==> config.mk <==
export PLATFORM = ihp-sg13g2
export DESIGN_NAME = l2_cache_ctrl
export DESIGN_NICKNAME = d
export VERILOG_FILES = /design/src/rtl/l2_pkg.sv /design/src/rtl/l2_cache_ctrl_sweeper.sv /design/src/rtl/l2_cache_ctrl.sv
export SDC_FILE = /design/constraint.sdc
export NUM_CORES = 1
export LEC_CHECK = 0
export ABC_AREA = 1
export BUFFER_PORTS_ARGS = -buffer_cell sg13g2_buf_4
export CORE_MARGIN = 22
export CORE_UTILIZATION = 48
export CTS_BUF_LIST = sg13g2_buf_8
export CTS_CLUSTER_SIZE = 7
export DETAILED_ROUTE_END_ITERATION = 8
export HOLD_SLACK_MARGIN = 0.08
export PLACE_DENSITY = 0.78
export SLEW_MARGIN = 10
export SYNTH_ARGS = -nofsm -noshare
export SYNTH_HDL_FRONTEND = slang
export SYNTH_SLANG_ARGS = --single-unit
export TNS_END_PERCENT = 10
==> constraint.sdc <==
create_clock -name CLK -period 4.55 [get_ports CLK]
set_input_delay 0.455 -clock CLK [delete_from_list [all_inputs] [get_ports CLK]]
set_output_delay 0.455 -clock CLK [all_outputs]
set_load 0.01 [all_outputs]
==> src/rtl/l2_pkg.sv <==
// L2 cache controller shared types and constants.
// Way geometry, sweep bound and controller state encoding.
package l2_pkg;

    localparam int INDEX_W    = 10;
    localparam int ADDR_W     = 26;
    localparam int TAG_W      = ADDR_W - INDEX_W;
    localparam int FLUSH_LAST = (1 << INDEX_W) - 1;

    typedef enum logic [2:0] {
        S_IDLE,
        S_LOOKUP,
        S_CHECK,
        S_MISS_RD,
        S_WR_MEM,
        S_FLUSH
    } l2_state_e;

endpackage

==> src/rtl/l2_cache_ctrl_sweeper.sv <==
// Invalidate sweep bookkeeping: index counter, busy flag, pending latch.
// done_o pulses while the last index is being issued.
module l2_flush_sweeper #(
    parameter int INDEX_W        = 10,
    parameter bit FLUSH_ON_RESET = 1'b1
) (
    input  logic               CLK,
    input  logic               RST,
    input  logic               flush_req_i,
    input  logic               start_i,
    output logic               busy_o,
    output logic               pending_o,
    output logic               done_o,
    output logic [INDEX_W-1:0] idx_o
);

    localparam logic [INDEX_W-1:0] LAST = '1;

    logic               busy_q, busy_d;
    logic               pend_q, pend_d;
    logic [INDEX_W-1:0] cnt_q, cnt_d;

    assign done_o    = busy_q && (cnt_q == LAST);
    assign busy_o    = busy_q;
    assign pending_o = pend_q;
    assign idx_o     = cnt_q;

    // Count through every index while busy; requests seen mid-sweep are dropped
    always_comb begin
        busy_d = busy_q;
        cnt_d  = cnt_q;
        pend_d = pend_q;
        if (busy_q) begin
            cnt_d = cnt_q + INDEX_W'(1);
            if (done_o) begin
                busy_d = 1'b0;
            end
        end else if (start_i) begin
            busy_d = 1'b1;
        end
        if (start_i) begin
            pend_d = 1'b0;
        end else if (flush_req_i && !busy_q) begin
            pend_d = 1'b1;
        end
    end

    // Sweep state registers
    always_ff @(posedge CLK or posedge RST) begin
        if (RST) begin
            busy_q <= FLUSH_ON_RESET;
            cnt_q  <= '0;
            pend_q <= 1'b0;
        end else begin
            busy_q <= busy_d;
            cnt_q  <= cnt_d;
            pend_q <= pend_d;
        end
    end

endmodule

==> src/rtl/l2_cache_ctrl.sv <==
// Direct-mapped L2 way sequencer: lookup, read-miss fill, write-through,
// invalidate sweep and arbitration of the single way write port.
module l2_cache_ctrl #(
    parameter int INDEX_W        = l2_pkg::INDEX_W,
    parameter int ADDR_W         = l2_pkg::ADDR_W,
    parameter bit FLUSH_ON_RESET = 1'b1
) (
    input  logic              CLK,
    input  logic              RST,
    input  logic              cpu_req,
    input  logic              cpu_we,
    input  logic [ADDR_W-1:0] cpu_addr,
    input  logic [31:0]       cpu_wdata,
    input  logic [3:0]        cpu_be,
    output logic              cpu_ack,
    output logic [31:0]       cpu_rdata,
    input  logic              flush_req,
    output logic              flush_busy,
    output logic [ADDR_W-1:0] way_rda,
    input  logic [31:0]       way_rdd,
    input  logic              way_rdmatch,
    output logic [ADDR_W-1:0] way_wra,
    output logic [31:0]       way_wrd,
    output logic [3:0]        way_wrm,
    output logic              way_wr,
    output logic              way_clr,
    output logic              mem_req,
    output logic              mem_we,
    output logic [ADDR_W-1:0] mem_addr,
    output logic [31:0]       mem_wdata,
    output logic [3:0]        mem_be,
    input  logic              mem_ack,
    input  logic [31:0]       mem_rdata
);

    import l2_pkg::l2_state_e, l2_pkg::S_IDLE, l2_pkg::S_LOOKUP;
    import l2_pkg::S_CHECK, l2_pkg::S_MISS_RD, l2_pkg::S_WR_MEM;
    import l2_pkg::S_FLUSH;

    localparam int PAD_W = ADDR_W - INDEX_W;

    l2_state_e state_q, state_d;

    logic [ADDR_W-1:0]  addr_q;
    logic               we_q;
    logic [31:0]        wdata_q;
    logic [3:0]         be_q;
    logic               hit_q, hit_d;

    logic               accept, start;
    logic               sw_busy, sw_pend, sw_done;
    logic [INDEX_W-1:0] sw_idx;
    logic [ADDR_W-1:0]  sweep_addr;

    logic               cpu_ack_q, cpu_ack_d;
    logic [31:0]        cpu_rdata_q, cpu_rdata_d;
    logic               mem_req_q, mem_req_d;
    logic               mem_we_q, mem_we_d;
    logic [ADDR_W-1:0]  mem_addr_q, mem_addr_d;
    logic [31:0]        mem_wdata_q, mem_wdata_d;
    logic [3:0]         mem_be_q, mem_be_d;
    logic               way_wr_q, way_wr_d;
    logic               way_clr_q, way_clr_d;
    logic [ADDR_W-1:0]  way_wra_q, way_wra_d;
    logic [31:0]        way_wrd_q, way_wrd_d;
    logic [3:0]         way_wrm_q, way_wrm_d;

    // A pending flush wins over a new request; the ack cycle blocks re-acceptance
    assign start      = (state_q == S_IDLE) && sw_pend;
    assign accept     = (state_q == S_IDLE) && !sw_pend && cpu_req && !cpu_ack_q;
    assign sweep_addr = {{PAD_W{1'b0}}, sw_idx};

    l2_flush_sweeper #(
        .INDEX_W        (INDEX_W),
        .FLUSH_ON_RESET (FLUSH_ON_RESET)
    ) u_sweeper (
        .CLK         (CLK),
        .RST         (RST),
        .flush_req_i (flush_req),
        .start_i     (start),
        .busy_o      (sw_busy),
        .pending_o   (sw_pend),
        .done_o      (sw_done),
        .idx_o       (sw_idx)
    );

    // State register
    always_ff @(posedge CLK or posedge RST) begin
        if (RST) begin
            state_q <= FLUSH_ON_RESET ? S_FLUSH : S_IDLE;
        end else begin
            state_q <= state_d;
        end
    end

    // Next-state logic
    always_comb begin
        state_d = state_q;
        unique case (state_q)
            S_IDLE: begin
                if (sw_pend) begin
                    state_d = S_FLUSH;
                end else if (accept) begin
                    state_d = S_LOOKUP;
                end
            end
            S_LOOKUP: state_d = S_CHECK;
            S_CHECK: begin
                if (we_q) begin
                    state_d = S_WR_MEM;
                end else if (!way_rdmatch) begin
                    state_d = S_MISS_RD;
                end else begin
                    state_d = S_IDLE;
                end
            end
            S_MISS_RD: if (mem_ack) state_d = S_IDLE;
            S_WR_MEM:  if (mem_ack) state_d = S_IDLE;
            S_FLUSH:   if (sw_done) state_d = S_IDLE;
            default:   state_d = S_IDLE;
        endcase
    end

    // Capture the CPU request when it is accepted
    always_ff @(posedge CLK or posedge RST) begin
        if (RST) begin
            addr_q  <= '0;
            we_q    <= 1'b0;
            wdata_q <= '0;
            be_q    <= '0;
            hit_q   <= 1'b0;
        end else begin
            hit_q <= hit_d;
            if (accept) begin
                addr_q  <= cpu_addr;
                we_q    <= cpu_we;
                wdata_q <= cpu_wdata;
                be_q    <= cpu_be;
            end
        end
    end

    // Output logic: next values for every registered strobe and bus
    always_comb begin
        cpu_ack_d   = 1'b0;
        cpu_rdata_d = cpu_rdata_q;
        mem_req_d   = mem_req_q;
        mem_we_d    = mem_we_q;
        mem_addr_d  = mem_addr_q;
        mem_wdata_d = mem_wdata_q;
        mem_be_d    = mem_be_q;
        way_wr_d    = 1'b0;
        way_clr_d   = 1'b0;
        way_wra_d   = accept ? cpu_addr : addr_q;
        way_wrd_d   = way_wrd_q;
        way_wrm_d   = way_wrm_q;
        hit_d       = hit_q;
        unique case (state_q)
            S_CHECK: begin
                if (we_q) begin
                    mem_req_d   = 1'b1;
                    mem_we_d    = 1'b1;
                    mem_addr_d  = addr_q;
                    mem_wdata_d = wdata_q;
                    mem_be_d    = be_q;
                    hit_d       = way_rdmatch;
                end else if (way_rdmatch) begin
                    cpu_ack_d   = 1'b1;
                    cpu_rdata_d = way_rdd;
                end else begin
                    mem_req_d  = 1'b1;
                    mem_we_d   = 1'b0;
                    mem_addr_d = addr_q;
                    mem_be_d   = 4'hF;
                end
            end
            S_MISS_RD: begin
                if (mem_ack) begin
                    mem_req_d   = 1'b0;
                    cpu_ack_d   = 1'b1;
                    cpu_rdata_d = mem_rdata;
                    way_wr_d    = 1'b1;
                    way_wrm_d   = 4'hF;
                    way_wrd_d   = mem_rdata;
                end
            end
            S_WR_MEM: begin
                if (mem_ack) begin
                    mem_req_d = 1'b0;
                    cpu_ack_d = 1'b1;
                    if (hit_q) begin
                        way_wr_d  = 1'b1;
                        way_wrm_d = be_q;
                        way_wrd_d = wdata_q;
                    end
                end
            end
            S_FLUSH: begin
                way_wr_d  = 1'b1;
                way_clr_d = 1'b1;
                way_wrm_d = 4'hF;
                way_wra_d = sweep_addr;
            end
            default: begin
            end
        endcase
    end

    // Output registers; reset drops every strobe immediately
    always_ff @(posedge CLK or posedge RST) begin
        if (RST) begin
            cpu_ack_q   <= 1'b0;
            cpu_rdata_q <= '0;
            mem_req_q   <= 1'b0;
            mem_we_q    <= 1'b0;
            mem_addr_q  <= '0;
            mem_wdata_q <= '0;
            mem_be_q    <= '0;
            way_wr_q    <= 1'b0;
            way_clr_q   <= 1'b0;
            way_wra_q   <= '0;
            way_wrd_q   <= '0;
            way_wrm_q   <= '0;
        end else begin
            cpu_ack_q   <= cpu_ack_d;
            cpu_rdata_q <= cpu_rdata_d;
            mem_req_q   <= mem_req_d;
            mem_we_q    <= mem_we_d;
            mem_addr_q  <= mem_addr_d;
            mem_wdata_q <= mem_wdata_d;
            mem_be_q    <= mem_be_d;
            way_wr_q    <= way_wr_d;
            way_clr_q   <= way_clr_d;
            way_wra_q   <= way_wra_d;
            way_wrd_q   <= way_wrd_d;
            way_wrm_q   <= way_wrm_d;
        end
    end

    assign cpu_ack    = cpu_ack_q;
    assign cpu_rdata  = cpu_rdata_q;
    assign flush_busy = sw_busy;
    assign way_rda    = addr_q;
    assign way_wra    = way_wra_q;
    assign way_wrd    = way_wrd_q;
    assign way_wrm    = way_wrm_q;
    assign way_wr     = way_wr_q;
    assign way_clr    = way_clr_q;
    assign mem_req    = mem_req_q;
    assign mem_we     = mem_we_q;
    assign mem_addr   = mem_addr_q;
    assign mem_wdata  = mem_wdata_q;
    assign mem_be     = mem_be_q;

endmodule

==> ihp-sg13g2_excerpts/config.mk <==
# Excerpt of ihp-sg13g2/config.mk
# A value set with ?= is a default, which the design's own settings replace.
export DONT_USE_CELLS += \
sg13g2_lgcp_1 \
sg13g2_sighold \
sg13g2_slgcp_1 \
sg13g2_dfrbp_2
export CORE_MARGIN ?= 17.5
export PLACE_DENSITY ?= 0.65
export MIN_ROUTING_LAYER    ?= Metal2
export MAX_ROUTING_LAYER    ?= Metal5
==> ihp-sg13g2_excerpts/tech.lef <==
# Excerpt of ihp-sg13g2/lef/sg13g2_tech.lef
LAYER Metal2
  TYPE ROUTING ;
  DIRECTION VERTICAL ;
  PITCH 0.48 ;
  WIDTH 0.20 ;
END Metal2
LAYER Metal3
  TYPE ROUTING ;
  DIRECTION HORIZONTAL ;
  PITCH 0.42 ;
  WIDTH 0.20 ;
END Metal3
LAYER Metal4
  TYPE ROUTING ;
  DIRECTION VERTICAL ;
  PITCH 0.48 ;
  WIDTH 0.20 ;
END Metal4
LAYER Metal5
  TYPE ROUTING ;
  DIRECTION HORIZONTAL ;
  PITCH 0.42 ;
  WIDTH 0.20 ;
END Metal5
# Excerpt of ihp-sg13g2/lef/sg13g2_stdcell.lef
SITE CoreSite
  CLASS CORE ;
  SIZE 0.48 BY 3.78 ;
END CoreSite
==> ihp-sg13g2_excerpts/setRC.tcl <==
# Excerpt of ihp-sg13g2/setRC.tcl
# Resistance in kohm and capacitance in pF, per um of wire. Final timing uses extracted values instead.
set_layer_rc -layer Metal2 -resistance 2.53519E-03 -capacitance 1.69121E-04
set_layer_rc -layer Metal3 -resistance 1.54329E-03 -capacitance 1.82832E-04
set_layer_rc -layer Metal4 -resistance 6.31424E-04 -capacitance 1.66454E-04
set_layer_rc -layer Metal5 -resistance 6.84051E-04 -capacitance 8.57431E-05
set_wire_rc -signal -resistance 2.07259E-03 -capacitance 1.73072E-04
set_wire_rc -clock -resistance 2.48603E-03 -capacitance 1.44812E-04
==> ihp-sg13g2_excerpts/cells.lib <==
/* An excerpt, not the whole library; the values are those that the flow read. It holds, for a
   selection of cell families, the type with the most total area after synthesis of the first run.
   It also covers part of the worst setup path after synthesis of the first run. Delay tables are
   given for some arcs of that path, cut to the rows and columns near its slews and loads. Of an
   arc's conditions, only those that set its delay on the path are kept. The other tables are
   samples, cut to their first index points. Other cells, attributes and tables are omitted. */
/* ihp-sg13g2/lib/sg13g2_stdcell_typ_1p20V_25C.lib */
library (sg13g2_stdcell_typ_1p20V_25C) {
  delay_model : table_lookup;
  capacitive_load_unit (1,pf);
  leakage_power_unit : "1pW";
  time_unit : "1ns";
  voltage_unit : "1V";
  input_threshold_pct_fall : 50;
  input_threshold_pct_rise : 50;
  nom_temperature : 25;
  nom_voltage : 1.2;
  output_threshold_pct_fall : 50;
  output_threshold_pct_rise : 50;
  slew_lower_threshold_pct_fall : 20;
  slew_lower_threshold_pct_rise : 20;
  slew_upper_threshold_pct_fall : 80;
  slew_upper_threshold_pct_rise : 80;
  operating_conditions (sg13g2_stdcell_typ_1p20V_25C) {
    process : 1;
    temperature : 25;
    voltage : 1.2;
  }
  lu_table_template (TIMING_DELAY_7x7ds1) {
    variable_1 : input_net_transition;
    variable_2 : total_output_net_capacitance;
  }
  power_lut_template (passive_POWER_7x1ds1) {
    variable_1 : input_transition_time;
  }
  cell (sg13g2_a21o_1) {
    area : 12.7008;
    pin (X) {
      direction : "output";
      function : "((A1*A2)+B1)";
      max_capacitance : 0.3;
      timing () {
        related_pin : "A2";
        timing_sense : positive_unate;
        timing_type : combinational;
        when : "!B1";
        cell_fall (TIMING_DELAY_7x7ds1) {
          index_1 ("0.0186, 0.0966");
          index_2 ("0.001, 0.0234");
          values ( \
            "0.100553, 0.165033", \
            "0.131804, 0.196942" \
          );
        }
      }
    }
    pin (A1) {
      direction : "input";
      capacitance : 0.00271758;
      rise_capacitance : 0.00270998;
      fall_capacitance : 0.00272519;
    }
    pin (A2) {
      direction : "input";
      capacitance : 0.00280734;
      rise_capacitance : 0.00285139;
      fall_capacitance : 0.00276328;
    }
    pin (B1) {
      direction : "input";
      capacitance : 0.00263163;
      rise_capacitance : 0.00269596;
      fall_capacitance : 0.00256731;
    }
  }
  cell (sg13g2_a21oi_1) {
    area : 9.072;
    cell_leakage_power : 114.477;
    pin (Y) {
      direction : "output";
      function : "!((A1*A2)+B1)";
      max_capacitance : 0.3;
    }
    pin (A1) {
      direction : "input";
      capacitance : 0.00301392;
      rise_capacitance : 0.00298592;
      fall_capacitance : 0.00304192;
    }
    pin (A2) {
      direction : "input";
      capacitance : 0.00304949;
      rise_capacitance : 0.00309582;
      fall_capacitance : 0.00300316;
    }
    pin (B1) {
      direction : "input";
      capacitance : 0.00287829;
      rise_capacitance : 0.0029488;
      fall_capacitance : 0.00280779;
    }
  }
  cell (sg13g2_buf_2) {
    area : 9.072;
    pin (X) {
      direction : "output";
      function : "A";
      max_capacitance : 0.6;
      timing () {
        related_pin : "A";
        timing_sense : positive_unate;
        timing_type : combinational;
        cell_fall (TIMING_DELAY_7x7ds1) {
          index_1 ("0.0186, 0.0966, 0.174");
          index_2 ("0.001, 0.0468");
          values ( \
            "0.0610477, 0.122568", \
            "0.0973287, 0.160149", \
            "0.121182, 0.185907" \
          );
        }
      }
    }
    pin (A) {
      direction : "input";
      capacitance : 0.00261926;
      rise_capacitance : 0.002663;
      fall_capacitance : 0.00257552;
    }
  }
  cell (sg13g2_buf_4) {
    area : 14.5152;
    pin (X) {
      direction : "output";
      function : "A";
      max_capacitance : 1.2;
      timing () {
        related_pin : "A";
        timing_sense : positive_unate;
        timing_type : combinational;
        cell_fall (TIMING_DELAY_7x7ds1) {
          index_1 ("0.0186, 0.0966");
          index_2 ("0.001, 0.0936, 0.156");
          values ( \
            "0.0624446, 0.126646, 0.162059", \
            "0.0998451, 0.165055, 0.200625" \
          );
        }
      }
    }
    pin (A) {
      direction : "input";
      capacitance : 0.00370215;
      rise_capacitance : 0.0038592;
      fall_capacitance : 0.00354511;
    }
  }
  cell (sg13g2_dfrbpq_1) {
    area : 48.9888;
    cell_leakage_power : 510.516;
    pin (Q) {
      direction : "output";
      function : "IQ";
      max_capacitance : 0.3;
    }
    pin (CLK) {
      direction : "input";
      capacitance : 0.00276968;
      rise_capacitance : 0.00296935;
      fall_capacitance : 0.00253673;
      internal_power () {
        rise_power (passive_POWER_7x1ds1) {
          index_1 ("0.0186, 0.0966, 0.174");
          values ( \
            "0.0110468, 0.0106605, 0.0106869" \
          );
        }
      }
    }
    pin (D) {
      direction : "input";
      capacitance : 0.00141962;
      rise_capacitance : 0.00140953;
      fall_capacitance : 0.00142972;
    }
    pin (RESET_B) {
      direction : "input";
      capacitance : 0.00508666;
      rise_capacitance : 0.00509659;
      fall_capacitance : 0.00507838;
    }
    ff (IQ,IQN) {
      clear : "RESET_B'";
      clocked_on : "CLK";
      next_state : "D";
    }
  }
  cell (sg13g2_nand2_2) {
    area : 10.8864;
    pin (Y) {
      direction : "output";
      function : "!(A*B)";
      max_capacitance : 0.6;
      timing () {
        related_pin : "B";
        timing_sense : negative_unate;
        timing_type : combinational;
        cell_fall (TIMING_DELAY_7x7ds1) {
          index_1 ("0.0186, 0.0966");
          index_2 ("0.001, 0.0468");
          values ( \
            "0.0335398, 0.133185", \
            "0.0573555, 0.170153" \
          );
        }
      }
    }
    pin (A) {
      direction : "input";
      capacitance : 0.00559162;
      rise_capacitance : 0.00568422;
      fall_capacitance : 0.00549903;
    }
    pin (B) {
      direction : "input";
      capacitance : 0.00571313;
      rise_capacitance : 0.00595231;
      fall_capacitance : 0.00547395;
    }
  }
  cell (sg13g2_nor2_1) {
    area : 7.2576;
    cell_leakage_power : 82.9235;
    pin (Y) {
      direction : "output";
      function : "!(A+B)";
      max_capacitance : 0.3;
    }
    pin (A) {
      direction : "input";
      capacitance : 0.00304068;
      rise_capacitance : 0.00301218;
      fall_capacitance : 0.00306918;
    }
    pin (B) {
      direction : "input";
      capacitance : 0.00291906;
      rise_capacitance : 0.00299277;
      fall_capacitance : 0.00284534;
    }
  }
  cell (sg13g2_nor2b_1) {
    area : 9.072;
    pin (Y) {
      direction : "output";
      function : "!(A+!B_N)";
      max_capacitance : 0.3;
      timing () {
        related_pin : "B_N";
        timing_sense : positive_unate;
        timing_type : combinational;
        cell_rise (TIMING_DELAY_7x7ds1) {
          index_1 ("0.0186, 0.0966");
          index_2 ("0.001, 0.0234, 0.039");
          values ( \
            "0.0718906, 0.203199, 0.292994", \
            "0.105429, 0.236985, 0.327056" \
          );
        }
      }
    }
    pin (A) {
      direction : "input";
      capacitance : 0.00292348;
      rise_capacitance : 0.00299738;
      fall_capacitance : 0.00284958;
    }
    pin (B_N) {
      direction : "input";
      capacitance : 0.00226593;
      rise_capacitance : 0.00229613;
      fall_capacitance : 0.00223574;
    }
  }
  cell (sg13g2_o21ai_1) {
    area : 9.072;
    cell_leakage_power : 126.64;
    pin (Y) {
      direction : "output";
      function : "!((A1+A2)*B1)";
      max_capacitance : 0.3;
    }
    pin (A1) {
      direction : "input";
      capacitance : 0.00337155;
      rise_capacitance : 0.00346418;
      fall_capacitance : 0.00327892;
    }
    pin (A2) {
      direction : "input";
      capacitance : 0.0033406;
      rise_capacitance : 0.00352754;
      fall_capacitance : 0.00315366;
    }
    pin (B1) {
      direction : "input";
      capacitance : 0.00320963;
      rise_capacitance : 0.00329962;
      fall_capacitance : 0.00311964;
    }
  }
}
# [Word level (Yosys, flattened, before mapping)]
# Index checks and enable logic that the tools add are counted.
[word_totals] reg_bits=240 latch_bits=0 mem_bits_rw=0 mem_bits_ro=0 input_bits=133 word_cells=104 mem_count=0
[op_classes] add_sub_neg=1 mul=0 div_mod_pow=0 n_lt_le_gt_ge=0 eq_ne=16 shift=0 n_mux=43 bitwise_logic=0 reduce_logical=23
[ops] op="$mux 32" count=5
[ops] op="$pmux 32 s2" count=2
[ops] op="$mux 26" count=4
[ops] op="$mux 4" count=5
[ops] op="$mux 1" count=16
[ops] op="$mux 3" count=5
[ops] op="$pmux 3 s5" count=1
[ops] op="$ne 2x2->1 const B" count=6
[ops] op="$pmux 4 s3" count=1
[ops] op="$reduce_and 4->1" count=3
[ops] op="$add 10x1->10 const B" count=1
[ops] op="$eq 10x10->1 const B" count=1
[ops] op="$reduce_bool 2->1" count=4
[ops] op="$eq 3x2->1 const B" count=2
[ops] op="$eq 3x3->1 const B" count=2
[ops] op="$logic_and 1x1->1" count=6
[ops] op="$reduce_and 3->1" count=2
[ops] op="$ne 2x1->1 const B" count=2
[ops] op="$pmux 1 s2" count=2
[ops] op="$reduce_and 2->1" count=2
[ops] op="$eq 3x1->1 const B" count=1
[ops] op="$logic_not 1->1" count=3
[ops] op="$logic_not 3->1" count=1
[ops] op="$ne 3x2->1 const B" count=1
[ops] op="other kinds (5)" count=5

# [Depth between registers and ports, before layout]
# Gate-level depths: netlist of the first run.
[depth] depth_word=7 depth_mapped=11 ltp_nobuf=10

# [Cells and area by module]
# Synthesis of the first run repeated with hierarchy kept, for this count alone.
[hier_totals] hier_cells=1057 area_unflattened_um2=19031.0
[modules_own_cells] mod="l2_cache_ctrl" n_inst=1 cells_each=1008 area_per_inst_um2=18107.5
[modules_own_cells] mod="l2_flush_sweeper" n_inst=1 cells_each=49 area_per_inst_um2=923.5

# [Worst setup path after synthesis of the first run]
# OpenSTA, ideal clock, no wires.
[synth_path] kind="input -> register" from="input cpu_req" to="register way_wra_q[12], in the netlist way_wra[12]" setup_time_ns=0.122 t_arrival_ns=1.002 required_ns=4.428 setup_slack_ns=3.425 path_stages=6 path_cell_list="nor2b_1 > nand2_2 > buf_4 > buf_2 > a21o_1 > nor2_1"
[synth_via] elab_chain_cells=4
[synth_lines] element="start: declaration" line_no="l2_cache_ctrl.sv:10" text="input logic cpu_req,"
[synth_lines] element="$logic_and 1x1->1 (2 in a row)" line_no="l2_cache_ctrl.sv:70" text="assign accept = (state_q == S_IDLE) && !sw_pend && cpu_req && !cpu_ack_q;"
[synth_lines] element="$mux 26"
[synth_lines] element="$mux 26" line_no="l2_cache_ctrl.sv:158" text="unique case (state_q)"
[synth_lines] element="via way_wra_d[12]" line_no="l2_cache_ctrl.sv:64" text="logic [ADDR_W-1:0] way_wra_q, way_wra_d;"
[synth_lines] element="end signal: assignment" line_no="l2_cache_ctrl.sv:234" text="way_wra_q <= way_wra_d;"
[synth_lines] element="end: declaration" line_no="l2_cache_ctrl.sv:64"
# The timed path passes the listed nets, and every way through them passes these cells.
# A chain may end at the register's enable or synchronous reset.

# [Final worst setup path of the first run]
[layout_path] from="register state_q[0]" to="register way_wrd_q[6], in the netlist way_wrd[6]"
[layout_via] elab_chain_cells=3
[layout_lines] element="start: declaration" line_no="l2_cache_ctrl.sv:42" text="l2_state_e state_q, state_d;"
[layout_lines] element="start signal: assignment" line_no="l2_cache_ctrl.sv:90" text="state_q <= FLUSH_ON_RESET ? S_FLUSH : S_IDLE;"
[layout_lines] element="start signal: assignment" line_no="l2_cache_ctrl.sv:92" text="state_q <= state_d;"
[layout_lines] element="$eq 3x3->1 / $eq 3x2->1 (equally long branches)" line_no="l2_cache_ctrl.sv:158"
[layout_lines] element="$ne 2x2->1 (no line) / $reduce_bool 2->1 (equally long branches)"
[layout_lines] element="$reduce_and 4->1 (no line)"
[layout_lines] element="end signal: assignment" line_no="l2_cache_ctrl.sv:235" text="way_wrd_q <= way_wrd_d;"
[layout_lines] element="end: declaration" line_no="l2_cache_ctrl.sv:65" text="logic [31:0] way_wrd_q, way_wrd_d;"
# Several ways; a longest one is shown, not always the timed one.

# [Use of the excerpt's cells after synthesis of the first run]
[synth_cell_usage] cell_type="dfrbpq_1" count=240 area_um2=11757.3
[synth_cell_usage] cell_type="nor2_1" count=175 area_um2=1270.1
[synth_cell_usage] cell_type="a21oi_1" count=139 area_um2=1261.0
[synth_cell_usage] cell_type="o21ai_1" count=107 area_um2=970.7
[synth_cell_usage] cell_type="buf_4" count=25 area_um2=362.9
[synth_cell_usage] cell_type="a21o_1" count=17 area_um2=215.9
[synth_cell_usage] cell_type="buf_2" count=16 area_um2=145.2
[synth_cell_usage] cell_type="nand2_2" count=13 area_um2=141.5
[synth_cell_usage] cell_type="nor2b_1" count=5 area_um2=45.4
[synth_cell_usage] cell_type="other types (16)" count=269 area_um2=2286.0
[synth_cell_usage] cell_type="all cells" count=1006 area_um2=18455.9

# [Slew, load and delay along the worst setup path after synthesis of the first run]
# OpenSTA, ideal clock, no wires.
[synth_path_start] kind="input -> register" input_arrival_ns=0.4550
[synth_arcs] cell_type="nor2b_1" arc="B_N->Y" edges="rise->rise" input_transition_ns=0.0000 load_pF=0.0089 arc_delay_ns=0.1100 out_arrival_ns=0.5650
[synth_arcs] cell_type="nand2_2" arc="B->Y" edges="rise->fall" input_transition_ns=0.0953 load_pF=0.0036 arc_delay_ns=0.0632 out_arrival_ns=0.6282
[synth_arcs] cell_type="buf_4" arc="A->X" edges="fall->fall" input_transition_ns=0.0316 load_pF=0.0376 arc_delay_ns=0.0942 out_arrival_ns=0.7224
[synth_arcs] cell_type="buf_2" arc="A->X" edges="fall->fall" input_transition_ns=0.0433 load_pF=0.0276 arc_delay_ns=0.1086 out_arrival_ns=0.8310
[synth_arcs] cell_type="a21o_1" arc="A2->X" edges="fall->fall" input_transition_ns=0.0548 load_pF=0.0057 arc_delay_ns=0.1285 out_arrival_ns=0.9595
[synth_arcs] cell_type="nor2_1" arc="B->Y" edges="fall->rise" input_transition_ns=0.0355 load_pF=0.0014 arc_delay_ns=0.0429 out_arrival_ns=1.0023
[synth_path_end] t_arrival_ns=1.0023 required_ns=4.4277 setup_slack_ns=3.4254

==> impl_results.md, run 1 <==
* Status: completed
* Total chip power at 8.14 mW
* I/O pins at 321
* Routed WL at 42.3 mm
* Most common cell on crit path: buf_1
* Largest delay share family, worst path: buffers and inverters
* Worst Path Required at 4.70 ns
* Max cap viols at 0
* Layout cell share with drive strength beyond 1 at 27.4%
* Rel. slew slack at 87.2%
* Reg2Reg Depth at 12
* Final slew viol count at 0
* Worst skew pair latency at 0.28 ns
* Via count at 7,975
* Setup Fix Bufs, Post-CTS at 0
* Sw Pwr at 2.07 mW
* Clock power share at 16.4%
* Clock Pin Slew Worst Setup and Hold Paths at 0.03 ns
* CP arrival at 2.05 ns
* Area delta synth->final at 31.8%
* Final setup margin at 2.65 ns
* Setup violators final at 0
* RR Endpoint: way_wrd[6]
* Register share of total power at 54.1%
* Lkg Pwr at 1040 nW
* Pins over their fanout limit at 0
* Synthesized cell area at 0.0185 mm^2
* Resize count post-CTS at 0
* Yosys reg bits at 240
* Die Span Y at 240 um
* Cell Rows at 51
* Final hold vios at 0
* Post-DP HPWL at 35.1 mm
* Crit Reg-Reg Startpoint: state_q[0]
* Metal2 wire length at 20.9 mm
* Synth top area share at 63.7%
* Sequential share of the synthesized area at 63.7%
* Wirelength per Cell at 29.4 um
* Crit path largest cell delay at 0.23 ns
* Worst-case hold path end point: mem_addr[13]
* Library cells used by synthesis at 25
* CTS root buf: buf_8
* Period utilization at 41.7%
* DIE WIDTH at 240 um
* YS warnings at 1
* DR pass1 iterations at 4
* Internal Power at 6.07 mW
* Via density at 5.55
* ANT nets after route at 0
* First-pass GRT wire length at 63.6 mm
* Pwr/cell area at 335 mW/mm^2
* Worst R2R Setup Slack at 2.65 ns
* DRT iter0 DRCs at 374
* Comb power frac at 29.5%
* RD Place Congestion at 0.627
* DP Worst Slack at 2.53 ns
* Critical path fanouts, max at 8
* Core Util, Final at 64.4%
* Buffers added on ports at 320
* Clock Sink Count at 240
* Crit path kind: reg -> reg
* Total gr overflow at 0
* Unrepaired setup endpoints after global routing: no
* Routed wl Metal4 at 448 um
* Die ar. at 0.0576 mm^2
* Hold crit path type: reg -> reg
* Clock Skew at 0.00512 ns
* Yosys top cell by area: dfrbpq_1
* Fillers at 1,803
* CTS tree: done
* Htree depth at 3
* Placed Cells at 1,386
* GRT Util Overall at 9.60%
* Metal3 WL at 20.9 mm
* Vias in the first global route at 8,491
* Dominant cells by area after synthesis: dfrbpq_1 64%, nor2_1 6.9%, a21oi_1 6.8%
* Initial Util at 48.9%
* Min-delay src: mem_addr[13]
* CORE AREA at 0.0378 mm^2
* Tmin final at 1.90 ns
* Switching share of power at 25.5%
* Syn_area_per_cell at 18.3 um^2
* Final non-filler cell total at 1,436
* Setup TNS at 0 ns
* Fmax at 527 MHz
* Most frequent cells in the layout: 320 x buf_4, 240 x dfrbpq_1, 175 x nor2_1
* Initial antenna violation count at 0
* N_taps at 0
* Critical-path cell list: inv_4 > nor2_2 > nand2_1 > buf_1 > buf_1 > buf_1 > buf_1 > buf_1 > buf_1 > nor2_1 > a21oi_1 > o21ai_1
* Crit end category: register
* Worst Max-Slew Pin Slew at 0.321 ns
* CP max stage cell: dfrbpq_1
* CTS buffer count at 44
* Largest net degree at the start of global routing at 9
* Crit path buffers/inverters at 7
* Crit start category: register
* Ant diodes at 0
* Nets@finish at 1,565
* VDD IR-drop max at 4.49 mV
* Syn_nets at 1,139
* Maximum buffer depth of the clock tree at 3
* Hold-fix buffers, CTS at 0
* Levels on crit path at 12
* Residual DRC at 0
* Commonest non-fill, non-tap cell in the layout: buf_4
* Worst Hold Depth at 2
* Cells after Synth at 1,006
state kept, by name (all words and copies together), names as in the netlist, 10 cells and up:
| signal | cells |
|---|---|
| cpu_rdata | 32 |
| mem_wdata | 32 |
| way_wrd | 32 |
| wdata_q | 32 |
| mem_addr | 26 |
| way_rda | 26 |
| way_wra | 26 |
| u_sweeper.idx_o | 10 |
Yosys cell counts:
| cell type | instances |
|---|---|
| dfrbpq_1 | 240 |
| nor2_1 | 175 |
| a21oi_1 | 139 |
| o21ai_1 | 107 |
| inv_1 | 101 |
| nand2_1 | 74 |
| nand2b_1 | 34 |
| buf_4 | 25 |
| a21o_1 | 17 |
| buf_2 | 16 |
| mux2_1 | 16 |
| nand2_2 | 13 |
| buf_8 | 10 |
| buf_1 | 9 |
| xnor2_1 | 6 |
| nor2b_1 | 5 |
| a22oi_1 | 4 |
| nand3_1 | 4 |
| nor2_2 | 4 |
| nor3_1 | 2 |
| a21oi_2 | 1 |
| inv_4 | 1 |
| inv_8 | 1 |
| nand2b_2 | 1 |
| nor2b_2 | 1 |
routing by layer:
| metal | track usage [%] | part of all wire (%) | vias up |
|---|---|---|---|
| Metal1 | - | - | 4291 |
| Metal2 | 22.2 | 49 | 3613 |
| Metal3 | 16.7 | 50 | 71 |
| Metal4 | 0 | 1.1 | 0 |
| Metal5 | 0 | 0 | - |
worst min-delay path, cell delays in order, from the launching register on:
cell and delay, ns:
dfrbpq_1 0.18, nand2_1 0.04, o21ai_1 0.04
final cells by class:
cell class | count | area, um^2 | area share [%]
Multi-Input combinational cell | 603 | 5310 | 21.8
Timing Repair Buffer | 440 | 5520 | 22.7
Sequential cell | 240 | 11800 | 48.3
Clock inverter | 1 | 10.9 | 0.0447
Clock buffer | 49 | 1160 | 4.75
Inverter | 103 | 581 | 2.39
kinds of logic (layout without fill, tap and decap cells):
logic type / Yosys count / in the layout / share of synthesized area, %
AND/OR/NAND/NOR: 313 / 313 / 13.2
AO/OA/AOI/OAI: 268 / 268 / 13.6
flip-flops: 240 / 240 / 63.7
buffers and inverters: 163 / 593 / 7.52
multiplexers: 16 / 16 / 1.57
XOR/XNOR: 6 / 6 / 0.472
how the worst max path moves through the flow:
stage                      startpoint           end  slack [ns]
final                      state_q[0]    way_wrd[6]        2.65
after global routing       state_q[2]  mem_wdata[1]        2.46
after CTS                  state_q[0]    way_wrd[6]        2.62
after detailed placement  way_rdmatch  cpu_rdata[3]        2.53
after global placement    way_rdmatch  cpu_rdata[4]        2.60
after floorplan                   RST       be_q[0]        1.83
per-stage QoR:
step	area [um^2]	hold slack, ns
2_1_floorplan	18500	0.269
3_3_place_gp	23200	0.280
3_5_place_dp	23200	0.285
4_1_cts	24300	0.294
5_1_grt	24300	0.305
6_report	24300	0.291
power groups by stage:
stage / Clock, mW / Combinational (mW) / Sequential [mW]
5_1_grt: 1.42 / 2.65 / 4.47
6_report: 1.34 / 2.40 / 4.40
3_5_place_dp: 0 / 2.42 / 4.42
4_1_cts: 1.35 / 2.43 / 4.41
3_3_place_gp: 0 / 2.35 / 4.42
2_1_floorplan: 0 / 1.03 / 4.50
Power figures use the tool's default switching activity.
==> run 2: changes to the inputs <==
--- a/config.mk
+++ b/config.mk
@@ -8,12 +8,12 @@
 export ABC_AREA = 1
 export BUFFER_PORTS_ARGS = -buffer_cell sg13g2_buf_4
 export CORE_MARGIN = 22
-export CORE_UTILIZATION = 48
+export CORE_UTILIZATION = 53
 export CTS_BUF_LIST = sg13g2_buf_8
 export CTS_CLUSTER_SIZE = 7
 export DETAILED_ROUTE_END_ITERATION = 8
 export HOLD_SLACK_MARGIN = 0.08
-export PLACE_DENSITY = 0.78
+export PLACE_DENSITY = 0.82
 export SLEW_MARGIN = 10
 export SYNTH_ARGS = -nofsm -noshare
 export SYNTH_HDL_FRONTEND = slang
==> constraint.sdc (replaced) <==
create_clock -name CLK -period 1.8 [get_ports CLK]
set_input_delay 0.18 -clock CLK [delete_from_list [all_inputs] [get_ports CLK]]
set_output_delay 0.18 -clock CLK [all_outputs]
set_load 0.01 [all_outputs]
==> run 2 against run 1 <==
Compared with the run above:
- worst setup slack worse by 2.3 ns
- worst hold slack worse by 0.19 ns
- via count up 6.0%
- final area increased by 3.2%
- register-to-register slack got worse by 2.3 ns
- clock skew rose by 0.0021 ns
- critical path depth decreased by 2
- sequential cell count unchanged
- die area decreased by 7.7%
- sequential power rose to 2.5 times the previous value
- sequential share of layout area decreased by 1.5 points
- routed wire length rose by 5.4%
- highest routed layer is now Metal5
==> impl_results.md, run 2 (same netlist as run 1, synthesis figures left out) <==
* DR pass1 iterations at 5 (+1)
* N_taps at 0 (unchanged)
* Pins over their fanout limit at 0 (unchanged)
* Rel. slew slack at 85.4% (-1.8 points)
* Lkg Pwr at 827 nW (-21%)
* Critical path fanouts, max at 8 (unchanged)
* CTS buffer count at 44 (unchanged)
* Period utilization at 82.6% (+41 points)
* Worst Path Required at 1.94 ns (-2.76 ns)
* CTS tree: done
* VDD IR-drop max at 14.1 mV (+210%)
* Crit start category: register
* Worst Max-Slew Pin Slew at 0.367 ns (+0.0457 ns)
* I/O pins at 321 (unchanged)
* Internal Power at 15.4 mW (+150%)
* Via density at 5.69 (+2.4%)
* Unrepaired setup endpoints after global routing: no
* Most common cell on crit path: buf_1
* Clock Sink Count at 240 (unchanged)
* Initial Util at 53.5% (+4.6 points)
* Tmin final at 1.49 ns (-0.412 ns)
* Nets@finish at 1,615 (+3.2%)
* Grt Metal2 use at 25.7% (+3.5 points)
* Clock Skew at 0.00725 ns (+0.00213 ns)
* Hold crit path type: in -> reg
* Resize count post-CTS at 0 (unchanged)
* Status: completed
* First-pass GRT wire length at 66.5 mm (+4.6%)
* Metal2 wire length at 22.1 mm (+5.7%)
* Largest net degree at the start of global routing at 9 (unchanged)
* Die Span Y at 231 um (-3.9%)
* GRT busiest layer: Metal2
* Crit path buffers/inverters at 5 (-2)
* DIE WIDTH at 231 um (-3.9%)
* Total chip power at 20.8 mW (+160%)
* Vias in the first global route at 8,616 (+1.5%)
* Initial antenna violation count at 0 (unchanged)
* Largest delay share family, worst path: buffers and inverters
* ANT nets after route at 0 (unchanged)
* Setup TNS at 0 ns (unchanged)
* Total gr overflow at 0 (unchanged)
* Fmax at 673 MHz (+28%)
* Worst skew pair latency at 0.28 ns (about the same)
* Clock power share at 16.2% (-0.2 points)
* Crit path kind: reg -> reg
* Crit path largest cell delay at 0.23 ns (about the same)
* Area delta synth->final at 36.1%
* Post-DP HPWL at 35.5 mm (+1.1%)
* CP max stage cell: dfrbpq_1
* Routed WL at 44.5 mm (+5.4%)
* Switching share of power at 25.8% (+0.38 points)
* Ant diodes at 0 (unchanged)
* Crit end category: register
* Hold Slack at 0.101 ns (-0.190 ns)
* Via count at 8,452 (+6.0%)
* Setup Fix Bufs, Post-CTS at 0 (unchanged)
* Wirelength per Cell at 30.0 um (+1.8%)
* Fin area at 0.0251 mm^2 (+3.2%)
* CP arrival at 1.62 ns (-0.43 ns)
* Comb power frac at 30.3% (+0.8 points)
* Setup violators final at 0 (unchanged)
* Routed wl Metal4 at 997 um (+120%)
* Residual DRC at 0 (unchanged)
* Layout cell share with drive strength beyond 1 at 27.5% (+0.16 points)
* Post-DP Area at 0.0234 mm^2 (+1.0%)
* Max cap viols at 0 (unchanged)
* Maximum buffer depth of the clock tree at 3 (unchanged)
* Htree depth at 3 (unchanged)
* Commonest non-fill, non-tap cell in the layout: buf_4
* Cell Rows at 49 (-3.9%)
* CORE AREA at 0.0345 mm^2 (-8.6%)
* Pwr/cell area at 829 mW/mm^2 (+150%)
* Die ar. at 0.0532 mm^2 (-7.7%)
* Grt Metal4 use at 0.204% (+0.20 points)
* Buffers added on ports at 320 (unchanged)
* CTS root buf: buf_8
* Sw Pwr at 5.38 mW (+160%)
* Critical-path cell list: inv_4 > nor2_2 > nand2_1 > buf_1 > buf_1 > buf_1 > buf_1 > nor2_1 > a21oi_1 > o21ai_1
* Most frequent cells in the layout: 322 x buf_4, 240 x dfrbpq_1, 175 x nor2_1
* DRT iter0 DRCs at 397 (+6.1%)
* Final hold vios at 0 (unchanged)
* Final slew viol count at 0 (unchanged)
* Metal3 Track Usage GR at 18.5% (+1.8 points)
* Metal3 WL at 21.4 mm (+2.5%)
* GRT Util Overall at 10.9% (+1.3 points)
* RD Place Congestion at 0.615 (-1.9%)
* Register share of total power at 53.5% (-0.6 points)
* Clock Pin Slew Worst Setup and Hold Paths at 0.03 ns (about the same)
* Fillers at 1,413 (-22%)
==> run 2: cell types whose count changed in the layout (fill, tap and decap cells not counted) <==
cell / previous run / this run
inv_4: 2 / 3
buf_2: 0 / 9
buf_8: 49 / 54
buf_4: 320 / 322
inv_2: 1 / 0
dlygate4sd3_1: 0 / 34
==> run 2: final timing paths <==
kind / start / endpoint / slack, ns / cells past startpoint
setup / recovery: state_q[0] / way_wrd[0] / 0.31 / 10
hold / removal: cpu_wdata[15] / wdata_q[15] / 0.10 / 3
setup reg to reg: state_q[0] / way_wrd[0] / 0.31 / 10
hold reg to reg: way_wrd[12] / way_wrd[12] / 0.29 / 2
max in group asynchronous: RST / way_wrd[31] / 0.99 / 5
min in group asynchronous: RST / mem_addr[20] / 0.15 / 2
==> run 2: per-stage QoR <==
stage | instances | utilization [%] | setup WS [ns]
floorplan | 1006 | - | 0.356
global placement | 1402 | 67.8 | 0.435
detailed placement | 1402 | 67.8 | 0.327
CTS | 1484 | 72.7 | 0.343
global route | 1486 | 72.8 | 0.168
finish | 1486 | 72.8 | 0.314
==> run 2: worst reg2reg max path: stages (launching register included) <==
cell      delay [ns]
dfrbpq_1        0.23
inv_4           0.05
nor2_2          0.07
nand2_1         0.14
buf_1           0.16
buf_1           0.13
buf_1           0.15
buf_1           0.17
nor2_1          0.09
a21oi_1         0.05
o21ai_1         0.11
==> run 2: cell type report <==
cell class | count | area (um^2) | area share (%)
flip-flops and latches | 240 | 11800 | 46.8
repair buffers | 490 | 6300 | 25.1
multi-input cells | 603 | 5310 | 21.1
clock buffers | 49 | 1160 | 4.60
inverters | 103 | 584 | 2.33
clock inverters | 1 | 10.9 | 0.0433
==> run 2: power by group through the flow <==
| stage | registers, mW | clock network (mW) | logic [mW] |
|---|---|---|---|
| final | 11.1 | 3.38 | 6.31 |
| after global routing | 11.3 | 3.60 | 6.90 |
| after CTS | 11.1 | 3.39 | 6.30 |
| after detailed placement | 11.2 | 0 | 6.22 |
| after global placement | 11.1 | 0 | 6.04 |
| after floorplan | 11.4 | 0 | 2.60 |
==> run 2: routing by layer <==
metal,part of all wire (%),vias to the layer above
Metal5,0.013,-
Metal4,2.2,2
Metal1,-,4401
Metal3,48,168
Metal2,50,3881
==> run 2: repair_timing <==
item                                   in CTS  in global routing
setup endpoints to repair                   0                  0
hold buffers                               32                  2
endpoints found under the hold margin      32                  2
==> run 3: changes to the inputs <==
--- a/config.mk
+++ b/config.mk
@@ -5,15 +5,15 @@
 export SDC_FILE = /design/constraint.sdc
 export NUM_CORES = 1
 export LEC_CHECK = 0
-export ABC_AREA = 1
+export ABC_AREA = 0
 export BUFFER_PORTS_ARGS = -buffer_cell sg13g2_buf_4
 export CORE_MARGIN = 22
-export CORE_UTILIZATION = 53
+export CORE_UTILIZATION = 48
 export CTS_BUF_LIST = sg13g2_buf_8
 export CTS_CLUSTER_SIZE = 7
 export DETAILED_ROUTE_END_ITERATION = 8
 export HOLD_SLACK_MARGIN = 0.08
-export PLACE_DENSITY = 0.82
+export PLACE_DENSITY = 0.78
 export SLEW_MARGIN = 10
 export SYNTH_ARGS = -nofsm -noshare
 export SYNTH_HDL_FRONTEND = slang
==> constraint.sdc (replaced) <==
create_clock -name CLK -period 1.28 [get_ports CLK]
set_input_delay 0.128 -clock CLK [delete_from_list [all_inputs] [get_ports CLK]]
set_output_delay 0.128 -clock CLK [all_outputs]
set_load 0.01 [all_outputs]
==> run 3 against run 2 <==
Compared with the run above:
- first-iteration DRC count decreased by 37%
- count of clock-buffer cells in the layout unchanged
- via count decreased by 22%
- critical endpoint is now wdata_q[8]
- clock skew increased by 0.0029 ns
- combinational power increased by 62%
- highest routed layer is now Metal4
- non-clock buffer count increased by 5
- maximum frequency increased by 22%
- sequential power increased by 50%
- routed wire length decreased by 5.0%
==> impl_results.md, run 3 <==
* Syn_area_per_cell at 27.6 um^2 (+51%)
* Comb power frac at 32.4% (+2.1 points)
* Register share of total power at 52.4% (-1.1 points)
* Placed Cells at 1,051 (-25%)
* Clock Sink Count at 240 (unchanged)
* Via density at 5.68 (-0.12%)
* Sequential share of the synthesized area at 64.4% (+0.70 points)
* VDD IR-drop max at 16.7 mV (+19%)
* Dominant cells by area after synthesis: dfrbpq_1 64%, mux2_1 24%, mux2_2 2.2%
* Nets@finish at 1,295 (-20%)
* Total gr overflow at 0 (unchanged)
* Die ar. at 0.0571 mm^2 (+7.4%)
* Wirelength per Cell at 36.3 um (+21%)
* ANT nets after route at 0 (unchanged)
* Setup violators final at 0 (unchanged)
* Hold crit path type: in -> reg
* Cells after Synth at 661 (-34%)
* CTS buffer count at 44 (unchanged)
* DIE WIDTH at 239 um (+3.6%)
* Routed WL at 42.3 mm (-5.0%)
* Synth top cells by count: 246 x mux2_1, 240 x dfrbpq_1, 21 x buf_2
* YS warnings at 1 (unchanged)
* RD Place Congestion at 0.629 (+2.4%)
* GRT Util Overall at 9.74% (-1.2 points)
* Buffers added on ports at 320 (unchanged)
* Switching share of power at 22.6% (-3.3 points)
* Max cap viols at 0 (unchanged)
* Library cells used by synthesis at 28 (+12%)
* Clock Pin Slew Worst Setup and Hold Paths at 0.03 ns (about the same)
* Area of the multi-input gates at 0.00589 mm^2 (+11%)
* Final hold vios at 0 (unchanged)
* Clock power share at 15.1% (-1.1 points)
* Storage cell area at 0.0118 mm^2 (about the same)
* Setup Fix Bufs, Post-CTS at 0 (unchanged)
* Layout cell share with drive strength beyond 1 at 38.6% (+11 points)
* Synth top area share at 64.4% (+0.70 points)
* Worst Path Required at 1.43 ns (-0.51 ns)
* CORE AREA at 0.0376 mm^2 (+8.9%)
* Critical path fanouts, max at 8 (unchanged)
* Sw Pwr at 7.12 mW (+32%)
* Reg2Reg Depth at 5 (-5)
* Count leader, synth: mux2_1
* Post-DP HPWL at 33.4 mm (-5.8%)
* CP arrival at 1.37 ns (-0.25 ns)
* Crit end category: register
* Crit start category: register
* Top FF cell, synth: dfrbpq_1
* Tmin final at 1.22 ns (-0.265 ns)
* Die Span Y at 239 um (+3.6%)
* Hold Slack at 0.105 ns (+0.00446 ns)
* First-pass GRT wire length at 62.5 mm (-6.1%)
* DRT iter0 DRCs at 252 (-37%)
* Unrepaired setup endpoints after global routing: yes
* Final non-filler cell total at 1,166 (-22%)
* Via count at 6,624 (-22%)
* Clock Skew at 0.0101 ns (+0.00286 ns)
* Commonest non-fill, non-tap cell in the layout: buf_4
* Residual DRC at 0 (unchanged)
* Worst Hold Depth at 3 (unchanged)
* Period utilization at 95.4% (+13 points)
* Lkg Pwr at 1020 nW (+23%)
* CTS tree: done
* Cell Rows at 51 (+4.1%)
* Ant diodes at 0 (unchanged)
* DR pass1 iterations at 4 (-1)
* Internal Power at 24.4 mW (+58%)
* Vias in the first global route at 7,586 (-12%)
* Maximum buffer depth of the clock tree at 3 (unchanged)
* N_taps at 0 (unchanged)
* Fillers at 1,513 (+7.1%)
* Total chip power at 31.6 mW (+52%)
* Crit path kind: reg -> reg
* Worst Max-Slew Pin Slew at 0.255 ns (-0.112 ns)
* Syn_nets at 794 (-30%)
* Synthesized cell area at 0.0183 mm^2 (-1.1%)
* CTS root buf: buf_8
* Area delta synth->final at 41.3%
* Worst skew pair latency at 0.28 ns (about the same)
* Final slew viol count at 0 (unchanged)
* Pwr/cell area at 1220 mW/mm^2 (+48%)
* Pins over their fanout limit at 0 (unchanged)
* Htree depth at 3 (unchanged)
* Rel. slew slack at 89.8% (+4.5 points)
* I/O pins at 321 (unchanged)
* Yosys top cell by area: dfrbpq_1
* Most frequent cells in the layout: 333 x buf_4, 246 x mux2_1, 239 x dfrbpq_1
* Largest net degree at the start of global routing at 9 (unchanged)
* Yosys reg bits at 240 (unchanged)
* Initial antenna violation count at 0 (unchanged)
* Status: completed
* Initial Util at 48.6% (-4.9 points)
* Fmax at 819 MHz (+22%)
[run 3: worst paths after layout]
path	start	endpoint	slack, ns
min	way_rdmatch	mem_we	0.11
min reg2reg	u_sweeper.idx_o[6]	u_sweeper.idx_o[6]	0.29
max in group asynchronous	RST	way_rda[11]	0.71
min in group asynchronous	RST	way_wra[5]	0.17
max	state_q[1]	wdata_q[8]	0.06
max reg2reg	state_q[1]	wdata_q[8]	0.06
[run 3: power groups by stage]
stage               Clock, mW  Sequential [mW]  Combinational (mW)
global placement            0             16.6                9.94
finish                   4.78             16.6                10.2
global route             5.11             16.9                10.9
floorplan                   0             16.7                4.67
detailed placement          0             16.6                10.1
CTS                      4.80             16.6                10.3
[run 3: cell type report]
cell class,instances,area share [%]
multi-input cells,372,22.8
clock buffers,49,4.48
inverters,9,0.239
repair buffers,495,26.8
flip-flops and latches,240,45.6
clock inverters,1,0.0422
[run 3: metrics by stage]
stage | setup TNS [ns] | instance area, um^2 | util (%) | setup slack [ns]
after global routing | -0.130 | 25800 | 68.7 | -0.0242
after floorplan | 0 | 18300 | - | 0.126
after global placement | 0 | 23500 | 62.6 | 0.0575
final | 0 | 25800 | 68.7 | 0.0592
after CTS | 0 | 25700 | 68.5 | 0.000885
after detailed placement | 0 | 23500 | 62.6 | 0.00343
[run 3: cells by family after synthesis]
family                 count (synthesis)  synth area share, %
multiplexers                         266                 26.6
flip-flops                           240                 64.4
AND/OR/NAND/NOR                       79                 3.87
buffers and inverters                 49                 3.42
AO/OA/AOI/OAI                         17                0.874
XOR/XNOR                              10                0.795
[run 3: what timing repair did]
| item | in CTS | in global routing |
|---|---|---|
| gates resized for setup | 0 | 13 |
| endpoints found under the setup margin | 0 | 80 |
| hold buffers | 65 | 0 |
| endpoints found under the hold margin | 65 | 0 |
[run 3: worst max-delay path, stage by stage (launching register included)]
cell and delay, ns:
dfrbpq_1 0.20, nand3b_1 0.16, nor4_2 0.17, buf_4 0.19, buf_2 0.18, mux2_1 0.19
[run 3: per-layer routing]
layer / share of wire [%] / track usage, % / up-vias / wire length, um
Metal3: 49 / 16.9 / 41 / 20600
Metal2: 51 / 22.6 / 3049 / 21500
Metal4: 0.61 / 0 / 0 / 258
Metal5: 0 / 0 / - / 0
Metal1: - / - / 3534 / -
